--- src/rtl/spi_register_bridge_if.sv ---
// Signal bundle between the SPI host / synthesizer core and the register bridge.
// The slave modport is the bridge's view; the master modport is the view of whatever drives it.
interface spi_register_bridge_if;
  logic        i_SPI_SCK;
  logic        i_SPI_CS_n;
  logic        i_SPI_MOSI;
  logic        o_SPI_MISO;
  logic [15:0] i_Sample;
  logic        i_SampleReady;
  logic        o_RegisterWriteEnable;
  logic [15:0] o_RegisterWriteNumber;
  logic [7:0]  o_RegisterWriteValue;
  logic        o_FrameError;

  modport slave (
    input  i_SPI_SCK,
    input  i_SPI_CS_n,
    input  i_SPI_MOSI,
    output o_SPI_MISO,
    input  i_Sample,
    input  i_SampleReady,
    output o_RegisterWriteEnable,
    output o_RegisterWriteNumber,
    output o_RegisterWriteValue,
    output o_FrameError
  );

  modport master (
    output i_SPI_SCK,
    output i_SPI_CS_n,
    output i_SPI_MOSI,
    input  o_SPI_MISO,
    output i_Sample,
    output i_SampleReady,
    input  o_RegisterWriteEnable,
    input  o_RegisterWriteNumber,
    input  o_RegisterWriteValue,
    input  o_FrameError
  );
endinterface

--- src/rtl/spi_register_bridge.sv ---
// SPI mode-0 slave that turns 24-bit host frames into synthesizer register writes
// and streams the latest audio sample back to the host on MISO.
module spi_register_bridge #(
  parameter int SYNC_STAGES = 2
) (
  input  logic                  i_Clock,
  input  logic                  i_Reset,
  spi_register_bridge_if.slave  bus
);

  typedef enum logic [1:0] {IDLE, SHIFT, DONE, WAIT_CS_HIGH} state_t;

  state_t                 state;
  logic [SYNC_STAGES-1:0] sck_sync;
  logic [SYNC_STAGES-1:0] cs_sync;
  logic [SYNC_STAGES-1:0] mosi_sync;
  logic [SYNC_STAGES-1:0] sync_valid;
  logic                   sck_prev;
  logic                   cs_prev;
  logic                   sck_s;
  logic                   cs_s;
  logic                   mosi_s;
  logic                   sck_rise;
  logic                   sck_fall;
  logic                   cs_rise;
  logic                   cs_fall;
  logic [15:0]            sample_hold;
  logic [15:0]            miso_shift;
  logic [4:0]             bit_count;
  logic [22:0]            shift_reg;
  logic [23:0]            shift_next;
  logic                   overrun;
  logic                   write_enable;
  logic                   frame_error;
  logic [15:0]            write_number;
  logic [7:0]             write_value;

  assign sck_s    = sck_sync[SYNC_STAGES-1];
  assign cs_s     = cs_sync[SYNC_STAGES-1];
  assign mosi_s   = mosi_sync[SYNC_STAGES-1];
  assign sck_rise = sck_s & ~sck_prev;
  assign sck_fall = ~sck_s & sck_prev;
  assign cs_rise  = cs_s & ~cs_prev;
  assign cs_fall  = ~cs_s & cs_prev;

  // Only 23 bits are stored: the 24th bit goes straight into the write value.
  assign shift_next = {shift_reg, mosi_s};

  // sync_valid marks when the last synchronizer stage holds a real pin sample
  // rather than its reset value, so WAIT_CS_HIGH cannot be fooled by reset.
  always_ff @(posedge i_Clock) begin
    if (i_Reset) begin
      sck_sync   <= '0;
      cs_sync    <= '1;
      mosi_sync  <= '0;
      sync_valid <= '0;
      sck_prev   <= 1'b0;
      cs_prev    <= 1'b1;
    end else begin
      sck_sync   <= {sck_sync[SYNC_STAGES-2:0], bus.i_SPI_SCK};
      cs_sync    <= {cs_sync[SYNC_STAGES-2:0], bus.i_SPI_CS_n};
      mosi_sync  <= {mosi_sync[SYNC_STAGES-2:0], bus.i_SPI_MOSI};
      sync_valid <= {sync_valid[SYNC_STAGES-2:0], 1'b1};
      sck_prev   <= sck_s;
      cs_prev    <= cs_s;
    end
  end

  always_ff @(posedge i_Clock) begin
    if (i_Reset) begin
      sample_hold <= '0;
    end else if (bus.i_SampleReady) begin
      sample_hold <= bus.i_Sample;
    end
  end

  always_ff @(posedge i_Clock) begin
    if (i_Reset) begin
      state        <= WAIT_CS_HIGH;
      bit_count    <= '0;
      shift_reg    <= '0;
      miso_shift   <= '0;
      overrun      <= 1'b0;
      write_enable <= 1'b0;
      frame_error  <= 1'b0;
      write_number <= '0;
      write_value  <= '0;
    end else begin
      write_enable <= 1'b0;
      frame_error  <= 1'b0;
      if (((state == SHIFT) || (state == DONE)) && sck_fall) begin
        miso_shift <= {miso_shift[14:0], 1'b0};
      end
      case (state)
        IDLE: begin
          if (cs_fall) begin
            state      <= SHIFT;
            bit_count  <= '0;
            overrun    <= 1'b0;
            miso_shift <= bus.i_SampleReady ? bus.i_Sample : sample_hold;
          end
        end
        SHIFT: begin
          // A CS rise wins over a simultaneous SCK rise; that bit is dropped.
          if (cs_rise) begin
            frame_error <= 1'b1;
            state       <= IDLE;
          end else if (sck_rise) begin
            shift_reg <= shift_next[22:0];
            bit_count <= bit_count + 5'd1;
            if (bit_count == 5'd23) begin
              state        <= DONE;
              write_enable <= 1'b1;
              write_number <= shift_next[23:8];
              write_value  <= shift_next[7:0];
            end
          end
        end
        DONE: begin
          if (cs_rise) begin
            frame_error <= overrun;
            overrun     <= 1'b0;
            state       <= IDLE;
          end else if (sck_rise) begin
            overrun <= 1'b1;
          end
        end
        WAIT_CS_HIGH: begin
          if (sync_valid[SYNC_STAGES-1] && cs_s) begin
            state <= IDLE;
          end
        end
        default: state <= WAIT_CS_HIGH;
      endcase
    end
  end

  assign bus.o_SPI_MISO            = ((state == SHIFT) || (state == DONE)) && miso_shift[15];
  assign bus.o_RegisterWriteEnable = write_enable;
  assign bus.o_RegisterWriteNumber = write_number;
  assign bus.o_RegisterWriteValue  = write_value;
  assign bus.o_FrameError          = frame_error;

endmodule
--- src/flat_wrapper.sv ---
// flat-port wrapper written by rule: the top's interface ports become plain ports
module spi_register_bridge_flat 
#(
  parameter int SYNC_STAGES = 2
)
  (i_Clock, i_Reset, bus_i_SPI_SCK, bus_i_SPI_CS_n, bus_i_SPI_MOSI, bus_o_SPI_MISO, bus_i_Sample, bus_i_SampleReady, bus_o_RegisterWriteEnable, bus_o_RegisterWriteNumber, bus_o_RegisterWriteValue, bus_o_FrameError);
  spi_register_bridge_if bus_i ();
  input  logic i_Clock;
  input  logic i_Reset;
  input wire logic [$bits(bus_i.i_SPI_SCK)-1:0] bus_i_SPI_SCK;
  input wire logic [$bits(bus_i.i_SPI_CS_n)-1:0] bus_i_SPI_CS_n;
  input wire logic [$bits(bus_i.i_SPI_MOSI)-1:0] bus_i_SPI_MOSI;
  output wire logic [$bits(bus_i.o_SPI_MISO)-1:0] bus_o_SPI_MISO;
  input wire logic [$bits(bus_i.i_Sample)-1:0] bus_i_Sample;
  input wire logic [$bits(bus_i.i_SampleReady)-1:0] bus_i_SampleReady;
  output wire logic [$bits(bus_i.o_RegisterWriteEnable)-1:0] bus_o_RegisterWriteEnable;
  output wire logic [$bits(bus_i.o_RegisterWriteNumber)-1:0] bus_o_RegisterWriteNumber;
  output wire logic [$bits(bus_i.o_RegisterWriteValue)-1:0] bus_o_RegisterWriteValue;
  output wire logic [$bits(bus_i.o_FrameError)-1:0] bus_o_FrameError;
  assign bus_i.i_SPI_SCK = bus_i_SPI_SCK;
  assign bus_i.i_SPI_CS_n = bus_i_SPI_CS_n;
  assign bus_i.i_SPI_MOSI = bus_i_SPI_MOSI;
  assign bus_o_SPI_MISO = bus_i.o_SPI_MISO;
  assign bus_i.i_Sample = bus_i_Sample;
  assign bus_i.i_SampleReady = bus_i_SampleReady;
  assign bus_o_RegisterWriteEnable = bus_i.o_RegisterWriteEnable;
  assign bus_o_RegisterWriteNumber = bus_i.o_RegisterWriteNumber;
  assign bus_o_RegisterWriteValue = bus_i.o_RegisterWriteValue;
  assign bus_o_FrameError = bus_i.o_FrameError;
  spi_register_bridge #(.SYNC_STAGES(SYNC_STAGES)) u_core (.i_Clock(i_Clock), .i_Reset(i_Reset), .bus(bus_i));
endmodule
--- config.mk ---
export PLATFORM = ihp-sg13g2
export DESIGN_NAME = spi_register_bridge_flat
export DESIGN_NICKNAME = d
export VERILOG_FILES = /design/src/rtl/spi_register_bridge_if.sv /design/src/rtl/spi_register_bridge.sv /design/src/flat_wrapper.sv
export SDC_FILE = /design/constraint.sdc
export NUM_CORES = 1
export LEC_CHECK = 0
export BUFFER_PORTS_ARGS = -buffer_cell sg13g2_buf_2
export CAP_MARGIN = 25
export CORE_AREA = 18 18 139 142
export DETAILED_ROUTE_END_ITERATION = 8
export DIE_AREA = 0 0 157 160
export HOLD_SLACK_MARGIN = 0.06
export PLACE_DENSITY_LB_ADDON = 0.25
export SLEW_MARGIN = 0
export SYNTH_ARGS = -nofsm -noshare
export SYNTH_HDL_FRONTEND = slang
export SYNTH_SLANG_ARGS = --single-unit
--- constraint.sdc ---
create_clock -name i_Clock -period 3.88 [get_ports i_Clock]
set_clock_uncertainty 0.2 [all_clocks]
set_input_delay 0.388 -clock i_Clock [delete_from_list [all_inputs] [get_ports i_Clock]]
set_output_delay 0.388 -clock i_Clock [all_outputs]
set_load 0.005 [all_outputs]
### Word-level counts from Yosys, hierarchy flattened

Index checks and enable logic that the tools add are counted.

| operators by class | value |
|---|---|
| bitwise logic cells | 11 |
| add/sub/neg operators | 1 |
| reduce and logical (&&, ||, !) cells | 13 |
| muxes and demuxes | 24 |
| eq/ne operators | 12 |

Operator list:

| kind | number |
|---|---|
| $mux 16 | 4 |
| $mux 5 | 3 |
| $mux 2 | 6 |
| $pmux 5 s2 | 1 |
| $ne 2x1->1 const B | 4 |
| $pmux 2 s4 | 1 |
| $reduce_and 4->1 | 2 |
| $mux 1 | 7 |
| $not 1->1 | 7 |
| $ne 3x1->1 const B | 2 |
| $reduce_and 3->1 | 2 |
| $add 5x1->5 const B | 1 |
| $eq 5x5->1 const B | 1 |
| $reduce_and 5->1 | 1 |
| $and 1x1->1 | 4 |
| $eq 2x2->1 const B | 2 |
| $pmux 1 s2 | 2 |
| $reduce_bool 2->1 | 2 |
| $reduce_or 4->1 | 1 |
| $logic_and 1x1->1 | 3 |
| $ne 3x2->1 const B | 1 |
| $eq 2x1->1 const B | 1 |
| $logic_not 2->1 | 1 |
| $ne 2x2->1 const B | 1 |
| $logic_or 1x1->1 | 1 |

| word-level totals | value |
|---|---|
| bits in registers | 99 |
| output and inout port bits | 27 |
| word-level logic and storage cells | 78 |
| bits of input ports | 22 |

### Longest topological paths before layout

Gate-level depths: netlist of the first run.

| depth | value |
|---|---|
| depth after elaboration | 6 |
| gate-level depth with buffers | 8 |
| mapped depth without buffers | 4 |

### Worst setup path before layout of the first run

OpenSTA, ideal clock, no wires.

| path | value |
|---|---|
| path kind | input to register |
| start point | in bus_i_SampleReady |
| end point | reg u_core.miso_shift[8] |
| stages on the path | 5 |
| setup time | 0.125 ns |
| path buffers | 2 |
| slack | 2.587 ns |
| required time | 3.555 ns |
| data arrival time | 0.968 ns |
| path through | buf_1 > buf_1 > mux2_1 > o21ai_1 > a21oi_1 |

| between the ends | value |
|---|---|
| word-level cells in the longest chain between the ends | 3 |

RTL lines:

| item | line | RTL |
|---|---|---|
| start: declaration | flat_wrapper.sv:15 | `input wire logic [$bits(bus_i.i_SampleReady)-1:0] bus_i_SampleReady;` |
| $mux 16 | spi_register_bridge.sv:100 | `miso_shift <= bus.i_SampleReady ? bus.i_Sample : sample_hold;` |
| $mux 16 | spi_register_bridge.sv:96 | `if (cs_fall) begin` |
| $mux 16 | spi_register_bridge.sv:94 | `case (state)` |
| end signal: assignment | spi_register_bridge.sv:92 | `miso_shift <= {miso_shift[14:0], 1'b0};` |
| end signal: assignment | spi_register_bridge.sv:100 |  |
| end: declaration | spi_register_bridge.sv:28 | `logic [15:0] miso_shift;` |

No other way between the ends.
A chain may end at the register's enable or synchronous reset.

### Worst setup path in the final report of the first run

| path | value |
|---|---|
| start point | reg u_core.bit_count[0] |
| end point | reg u_core.write_number[1] (netlist: u_core.bus.o_RegisterWriteNumber[1]) |

| between the ends | value |
|---|---|
| word-level cells in the longest chain between the ends | 2 |

RTL lines:

| item | line | RTL |
|---|---|---|
| start: declaration | spi_register_bridge.sv:29 | `logic [4:0] bit_count;` |
| start signal: assignment | spi_register_bridge.sv:110 | `bit_count <= bit_count + 5'd1;` |
| $eq 5x5->1 | spi_register_bridge.sv:111 | `if (bit_count == 5'd23) begin` |
| $reduce_and 4->1 (no source line) | n/a |  |
| end signal: assignment | spi_register_bridge.sv:114 | `write_number <= shift_next[23:8];` |
| end: declaration | spi_register_bridge.sv:35 | `logic [15:0] write_number;` |

No other way between the ends.

==> results of run 1 <==
-- worst max-delay path by stage --
stage                         from                             endpoint  cells after the start
2_1_floorplan    bus_i_SampleReady                 u_core.miso_shift[8]                      5
5_1_grt        u_core.bit_count[0]  u_core.bus.o_RegisterWriteNumber[1]                      7
3_3_place_gp   u_core.bit_count[0]  u_core.bus.o_RegisterWriteNumber[1]                      7
3_5_place_dp   u_core.bit_count[0]  u_core.bus.o_RegisterWriteNumber[1]                      7
6_report       u_core.bit_count[0]  u_core.bus.o_RegisterWriteNumber[1]                      7
4_1_cts        u_core.bit_count[0]  u_core.bus.o_RegisterWriteNumber[1]                      7
-- power groups by stage --
stage | clock network [mW] | logic [mW] | registers (mW)
2_1_floorplan | 0 | 0.124 | 1.43
3_3_place_gp | 0 | 0.124 | 1.44
3_5_place_dp | 0 | 0.126 | 1.44
4_1_cts | 0.588 | 0.130 | 1.43
5_1_grt | 0.630 | 0.148 | 1.43
6_report | 0.574 | 0.131 | 1.43
-- synth_stat cells --
cell type,instances,area (um2)
dfrbpq_1,99,4850
nor2b_1,64,580.6
nand2_1,60,435.5
a21oi_1,45,408.2
mux2_1,28,508.0
buf_1,18,130.6
nor3_1,18,163.3
and2_1,17,154.2
nand4_1,15,163.3
nor2_1,13,94.35
nand3_1,12,108.9
o21ai_1,12,108.9
buf_2,9,81.65
or3_1,7,88.91
buf_4,6,87.09
inv_1,5,27.22
nand2b_1,5,45.36
mux2_2,4,79.83
buf_8,3,70.76
or2_1,3,27.22
a22oi_1,2,21.70
buf_16,2,90.72
nor2_2,2,21.77
or3_2,2,29.03
xnor2_1,2,29.03
a21o_1,1,12.70
and4_1,1,14.52
nand2_2,1,10.89
nand2b_2,1,14.52
nand3b_1,1,12.70
nor3_2,1,16.33
nor4_1,1,10.89
or4_1,1,14.52
tiehi,1,7.258
xor2_1,1,14.52
-- layout make-up --
class,count,area (um2)
sequential,99,4850
fill,690,4496
multi-input combinational,320,3190
timing repair buffer,96,829.2
tie,99,718.5
clock buffer,17,391.9
clock inverter,13,70.76
inverter,5,27.22
-- kinds of logic after synthesis --
family	after synthesis
and+or+nand+nor	225
DFF	99
AOI/OAI and AO/OA	60
buffers and inverters	43
muxes	32
xor gates and xnor gates	3
other	1
-- what timing repair did --
action,CTS,global route
endpoints found under the hold margin,4,0
hold buffers,5,0
endpoints found under the setup margin,0,0
resized for setup,0,0
-- metal layers --
layer   part of all wire  track usage
Metal2              0.56       0.1821
Metal5                 0            0
Metal4             0.016    0.0007098
Metal3              0.43       0.1115
-- critical path: stages (launching register included) --
cell and delay (ns):
dfrbpq_1 0.23, nand3_1 0.13, or4_1 0.25, nor3_2 0.18, buf_1 0.21, buf_1 0.20, buf_1 0.21, mux2_2 0.22
==> reports/results.tsv, run 1 <==
stage	metric	value	unit
run_status	run status	finished with violations	
run_status	failing checks	max-fanout violations	
drt	total wire length	12.50	mm
logic_synthesis	synthesized area per cell	18.43	um2
worst_setup_path	Critical R2R Launch	u_core.bit_count[0]	
clocking	Clock Sinks	99	
cells_and_area	Util after Layout	0.6915	
sta	count of final setup violators	0	
floorplan	Tap Count	0	
global_route	GRT Overall Usage	0.07189	
logic_synthesis	largest family of logic cells by synthesized area	simple AND/OR/NAND/NOR gates	
logic_synthesis	Cells after Synth	463	
clocking	maximum buffer depth of the clock tree	2	
pwr	sw frac	0.1641	
pwr	sequential power share	0.670	
hold_path	worst min-delay path class	reg -> reg	
sta	fmax	513.1	MHz
sta	RSZ-0062 raised after global routing	no	
clocking	CTS root buffer	buf_4	
worst_setup_path	Worst EP arrival	1.97	ns
drt	routed vias	3334	
logic_synthesis	distinct cell type count after synthesis	35	
floorplan	Initial Util	0.5857	
sta	post-route clock period utilization	0.5023	
placement	HPWL Detailed	9.606	mm
global_route	first-pass GRT wire length	21.07	mm
logic_synthesis	mux cell area share after synthesis	0.06888	
sta	hold_ws	0.05976	ns
pwr	P_sw	350.2	uW
worst_setup_path	Reg-to-Reg End	u_core.bus.o_RegisterWriteNumber[1]	
cells_and_area	final net count	660	
cells_and_area	final instance area	10080	um2
pwr	Peak VDD IR	2.882	mV
floorplan	I/O pin total	49	
worst_setup_path	CP endpoint kind	flip-flop	
clocking	worst skew pair latency	0.33	ns
pwr	cell internal pwr	1.784	mW
pwr	clock power share	0.269	
pwr	Power, Total	2.135	mW
drt	Detail Route Metal3 WL	5.334	mm
worst_setup_path	flop-to-flop setup slack	1.93	ns
sta	Sum Neg Setup Slack	0	ns
worst_setup_path	CP required	3.90	ns
pwr	Power Dens Cells	211.8	nW/um2
floorplan	Die Y	160	um
placement	Inst Count DP	614	
cells_and_area	final cell count without fillers	649	
pwr	Combinational Power Share	0.062	
cells_and_area	antenna cells	0	
hold_path	hold wc startpoint	u_core.sck_sync[0]	
global_route	initial antenna violation count	0	
logic_synthesis	XOR/XNOR Fraction of Synth Area	0.005102	
logic_synthesis	sequential area share after synthesis	0.5682	
floorplan	die area	25120	um2
placement	placed cell areas	9533	um2
sta	Final min period	1.949	ns
sta	Slew @ Worst Pin	0.3391	ns
sta	Final WS setup	1.931	ns
clocking	Clock transition at path regs	0.04	ns
worst_setup_path	startpoint type of the worst setup path	flip-flop	
hold_path	Worst Hold End	u_core.sck_sync[1]	
global_route	largest net degree at the start of global routing	17	
floorplan	Die W	157	um
drt	initial drt markers	144	
logic_synthesis	flops & latches, synth	99	
cells_and_area	max reg flops	23	
placement	worst slack, placed	1.926	ns
pwr	Leakage	330.3	nW
hold_path	Hold Crit Depth	1	
drt	final antenna-violating net count	0	
drt	Metal4 WL post-DR	204	um
placement	IO buf count	48	
worst_setup_path	Critical Path Fanout Max	6	
floorplan	core box area	14570	um2
cells_and_area	area grow syn2layout	18.07	%
floorplan	row count	32	
logic_synthesis	Post-Syn Area	8535	um2
cells_and_area	most frequent cells in the layout	dfrbpq_1 (99), tiehi (99), nor2b_1 (64)	
run	max-cap viol count	0	
worst_setup_path	Reg2Reg Depth	7	
global_route	GRT overflow	0	
sta	Max-slew headroom	0.8648	
global_route	vias in the first global route	3531	
logic_synthesis	complex-gate fraction of the synthesized area	0.06462	
placement	global placement routability congestion	0.4708	
sta	Final Hold Viols	0	
drt	TritonRoute pass-1 iters	4	
logic_synthesis	Simple-Gate Fraction of Synth Area	0.2351	
logic_synthesis	synth warn	1	
worst_setup_path	WS Path Type	reg -> reg	
clocking	post-CTS setup buffers	0	
sta	max-fanout violation count	1	
drt	WL per Instance	19.25	um
drt	Residual DRC	0	
drt	Metal2 wire length	6.957	mm
clocking	H-tree depth	4	
sta	Slew Viols, Final	0	
cells_and_area	share of post-route cells with drive strength above 1	0.1171	
drt	Vias/cell	5.137	
clocking	CTS tree	done	
clocking	CTS Buf Count	17	
Power figures use the tool's default switching activity.
==> run 2, diff against run 1 <==
--- a/config.mk
+++ b/config.mk
@@ -7,9 +7,9 @@
 export LEC_CHECK = 0
 export BUFFER_PORTS_ARGS = -buffer_cell sg13g2_buf_2
 export CAP_MARGIN = 25
-export CORE_AREA = 18 18 139 142
+export CORE_AREA = 18 18 146 149
 export DETAILED_ROUTE_END_ITERATION = 8
-export DIE_AREA = 0 0 157 160
+export DIE_AREA = 0 0 164 167
 export HOLD_SLACK_MARGIN = 0.06
 export PLACE_DENSITY_LB_ADDON = 0.25
 export SLEW_MARGIN = 0
==> constraint.sdc (replaced) <==
create_clock -name i_Clock -period 1.75 [get_ports i_Clock]
set_clock_uncertainty 0.2 [all_clocks]
set_input_delay 0.175 -clock i_Clock [delete_from_list [all_inputs] [get_ports i_Clock]]
set_output_delay 0.175 -clock i_Clock [all_outputs]
set_load 0.005 [all_outputs]
==> reports/results.tsv, run 2 (synthesis results as in run 1) <==
stage	metric	value	unit
run_status	run status	finished with violations	
run_status	failing checks	max-fanout violations	
floorplan	die area	27390	um2
global_route	initial antenna violation count	0	
drt	TritonRoute pass-1 iters	4	
global_route	largest net degree at the start of global routing	17	
drt	total wire length	12.95	mm
floorplan	Die Y	167	um
worst_setup_path	WS Path Type	reg -> reg	
run	max-cap viol count	0	
clocking	post-CTS setup buffers	0	
clocking	Clock Sinks	99	
drt	Detail Route Metal3 WL	5.588	mm
cells_and_area	max reg flops	23	
drt	final antenna-violating net count	0	
cells_and_area	final net count	691	
cells_and_area	Util after Layout	0.6435	
clocking	worst skew pair latency	0.33	ns
sta	Slew @ Worst Pin	0.2785	ns
pwr	Power Dens Cells	452.3	nW/um2
placement	global placement routability congestion	0.4577	
drt	Residual DRC	0	
sta	hold_ws	0.05863	ns
sta	fmax	622.0	MHz
global_route	first-pass GRT wire length	21.99	mm
placement	placed cell areas	9591	um2
worst_setup_path	Reg2Reg Depth	5	
hold_path	worst min-delay path class	reg -> reg	
placement	HPWL Detailed	9.463	mm
global_route	GRT Overall Usage	0.06763	
floorplan	Tap Count	0	
drt	initial drt markers	171	
cells_and_area	final cell count without fillers	680	
floorplan	row count	34	
sta	Sum Neg Setup Slack	0	ns
worst_setup_path	flop-to-flop setup slack	0.14	ns
floorplan	Initial Util	0.5201	
clocking	CTS root buffer	buf_4	
sta	RSZ-0062 raised after global routing	no	
clocking	Clock transition at path regs	0.04	ns
global_route	vias in the first global route	3735	
placement	worst slack, placed	0.1122	ns
sta	Final WS setup	0.1424	ns
sta	Max-slew headroom	0.8889	
hold_path	Hold Crit Depth	1	
sta	post-route clock period utilization	0.9187	
drt	Metal2 wire length	7.161	mm
cells_and_area	share of post-route cells with drive strength above 1	0.1176	
sta	Slew Viols, Final	0	
clocking	CTS Buf Count	17	
hold_path	hold wc startpoint	u_core.mosi_sync[0]	
floorplan	I/O pin total	49	
drt	Metal4 WL post-DR	187	um
cells_and_area	most frequent cells in the layout	dfrbpq_1 (99), tiehi (99), nor2b_1 (64)	
floorplan	core box area	16410	um2
pwr	Power, Total	4.777	mW
worst_setup_path	startpoint type of the worst setup path	flip-flop	
drt	max layer used	Metal5	
cells_and_area	area grow syn2layout	23.72	%
worst_setup_path	CP endpoint kind	flip-flop	
drt	routed vias	3495	
cells_and_area	fillers	822	
pwr	Leakage	425.6	nW
drt	WL per Instance	19.04	um
cells_and_area	final instance area	10560	um2
cells_and_area	antenna cells	0	
floorplan	Die W	164	um
global_route	GRT overflow	0	
pwr	Peak VDD IR	6.071	mV
sta	max-fanout violation count	1	
worst_setup_path	CP required	1.77	ns
sta	Final Hold Viols	0	
clocking	maximum buffer depth of the clock tree	2	
worst_setup_path	Critical R2R Launch	u_core.bit_count[1]	
sta	Final min period	1.608	ns
worst_setup_path	Reg-to-Reg End	u_core.bus.o_RegisterWriteNumber[0]	
hold_path	Worst Hold End	u_core.mosi_sync[1]	
sta	count of final setup violators	0	
placement	IO buf count	48	
clocking	CTS tree	done	
worst_setup_path	Critical Path Fanout Max	6	
placement	Inst Count DP	619	
worst_setup_path	Worst EP arrival	1.62	ns
clocking	H-tree depth	4	
drt	Vias/cell	5.140	
run 2: changes by cell type in the layout (fill, tap and decap cells not counted), sizes merged:
cell         change
dlygate4sd3     +26
buf              +5
run 2: power by group:
group	total [mW]	internal, mW	switching (mW)
clock	1.27	0.712	0.557
sequential	3.15	3.13	0.0163
combinational	0.361	0.154	0.207
total	4.78	4.00	0.780
run 2: worst max-delay path by stage:
stage | from | end | slack, ns | cells after the start
after floorplan | u_core.bit_count[0] | u_core.bus.o_RegisterWriteNumber[10] | 0.46 | 6
after global placement | u_core.bit_count[0] | u_core.bus.o_RegisterWriteNumber[4] | 0.19 | 5
final | u_core.bit_count[1] | u_core.bus.o_RegisterWriteNumber[0] | 0.14 | 5
after detailed placement | u_core.bit_count[1] | u_core.bus.o_RegisterWriteNumber[0] | 0.11 | 5
after global routing | u_core.bit_count[1] | u_core.bus.o_RegisterWriteNumber[0] | 0.009 | 5
after CTS | u_core.bit_count[1] | u_core.bus.o_RegisterWriteNumber[0] | 0.11 | 5
run 2: layout make-up:
type / count / area (um2) / area share
Tie cell: 99 / 718.5 / 0.06804
Clock buffer: 17 / 391.9 / 0.03711
Inverter: 5 / 27.22 / 0.002577
Clock inverter: 13 / 70.76 / 0.006701
Multi-Input combinational cell: 320 / 3190 / 0.3021
Sequential cell: 99 / 4850 / 0.4593
Timing Repair Buffer: 127 / 1312 / 0.1242
run 2: worst max-delay path: stages (launching register included):
cell and delay [ns]:
dfrbpq_1 0.22, nand3_1 0.15, or4_1 0.25, nor3_2 0.24, buf_1 0.23, mux2_1 0.20
run 2: timing repair:
item / in CTS / in global routing
endpoints found under the hold margin: 44 / 0
setup endpoints to repair: 0 / 0
gates resized for setup: 0 / 0
hold buffers: 31 / 0
run 2: routing by layer:
| layer | track usage | vias to the layer above |
|---|---|---|
| Metal2 | 0.1713 | 1495 |
| Metal4 | 0 | 2 |
| Metal5 | 0 | - |
| Metal1 | - | 1956 |
| Metal3 | 0.1056 | 42 |
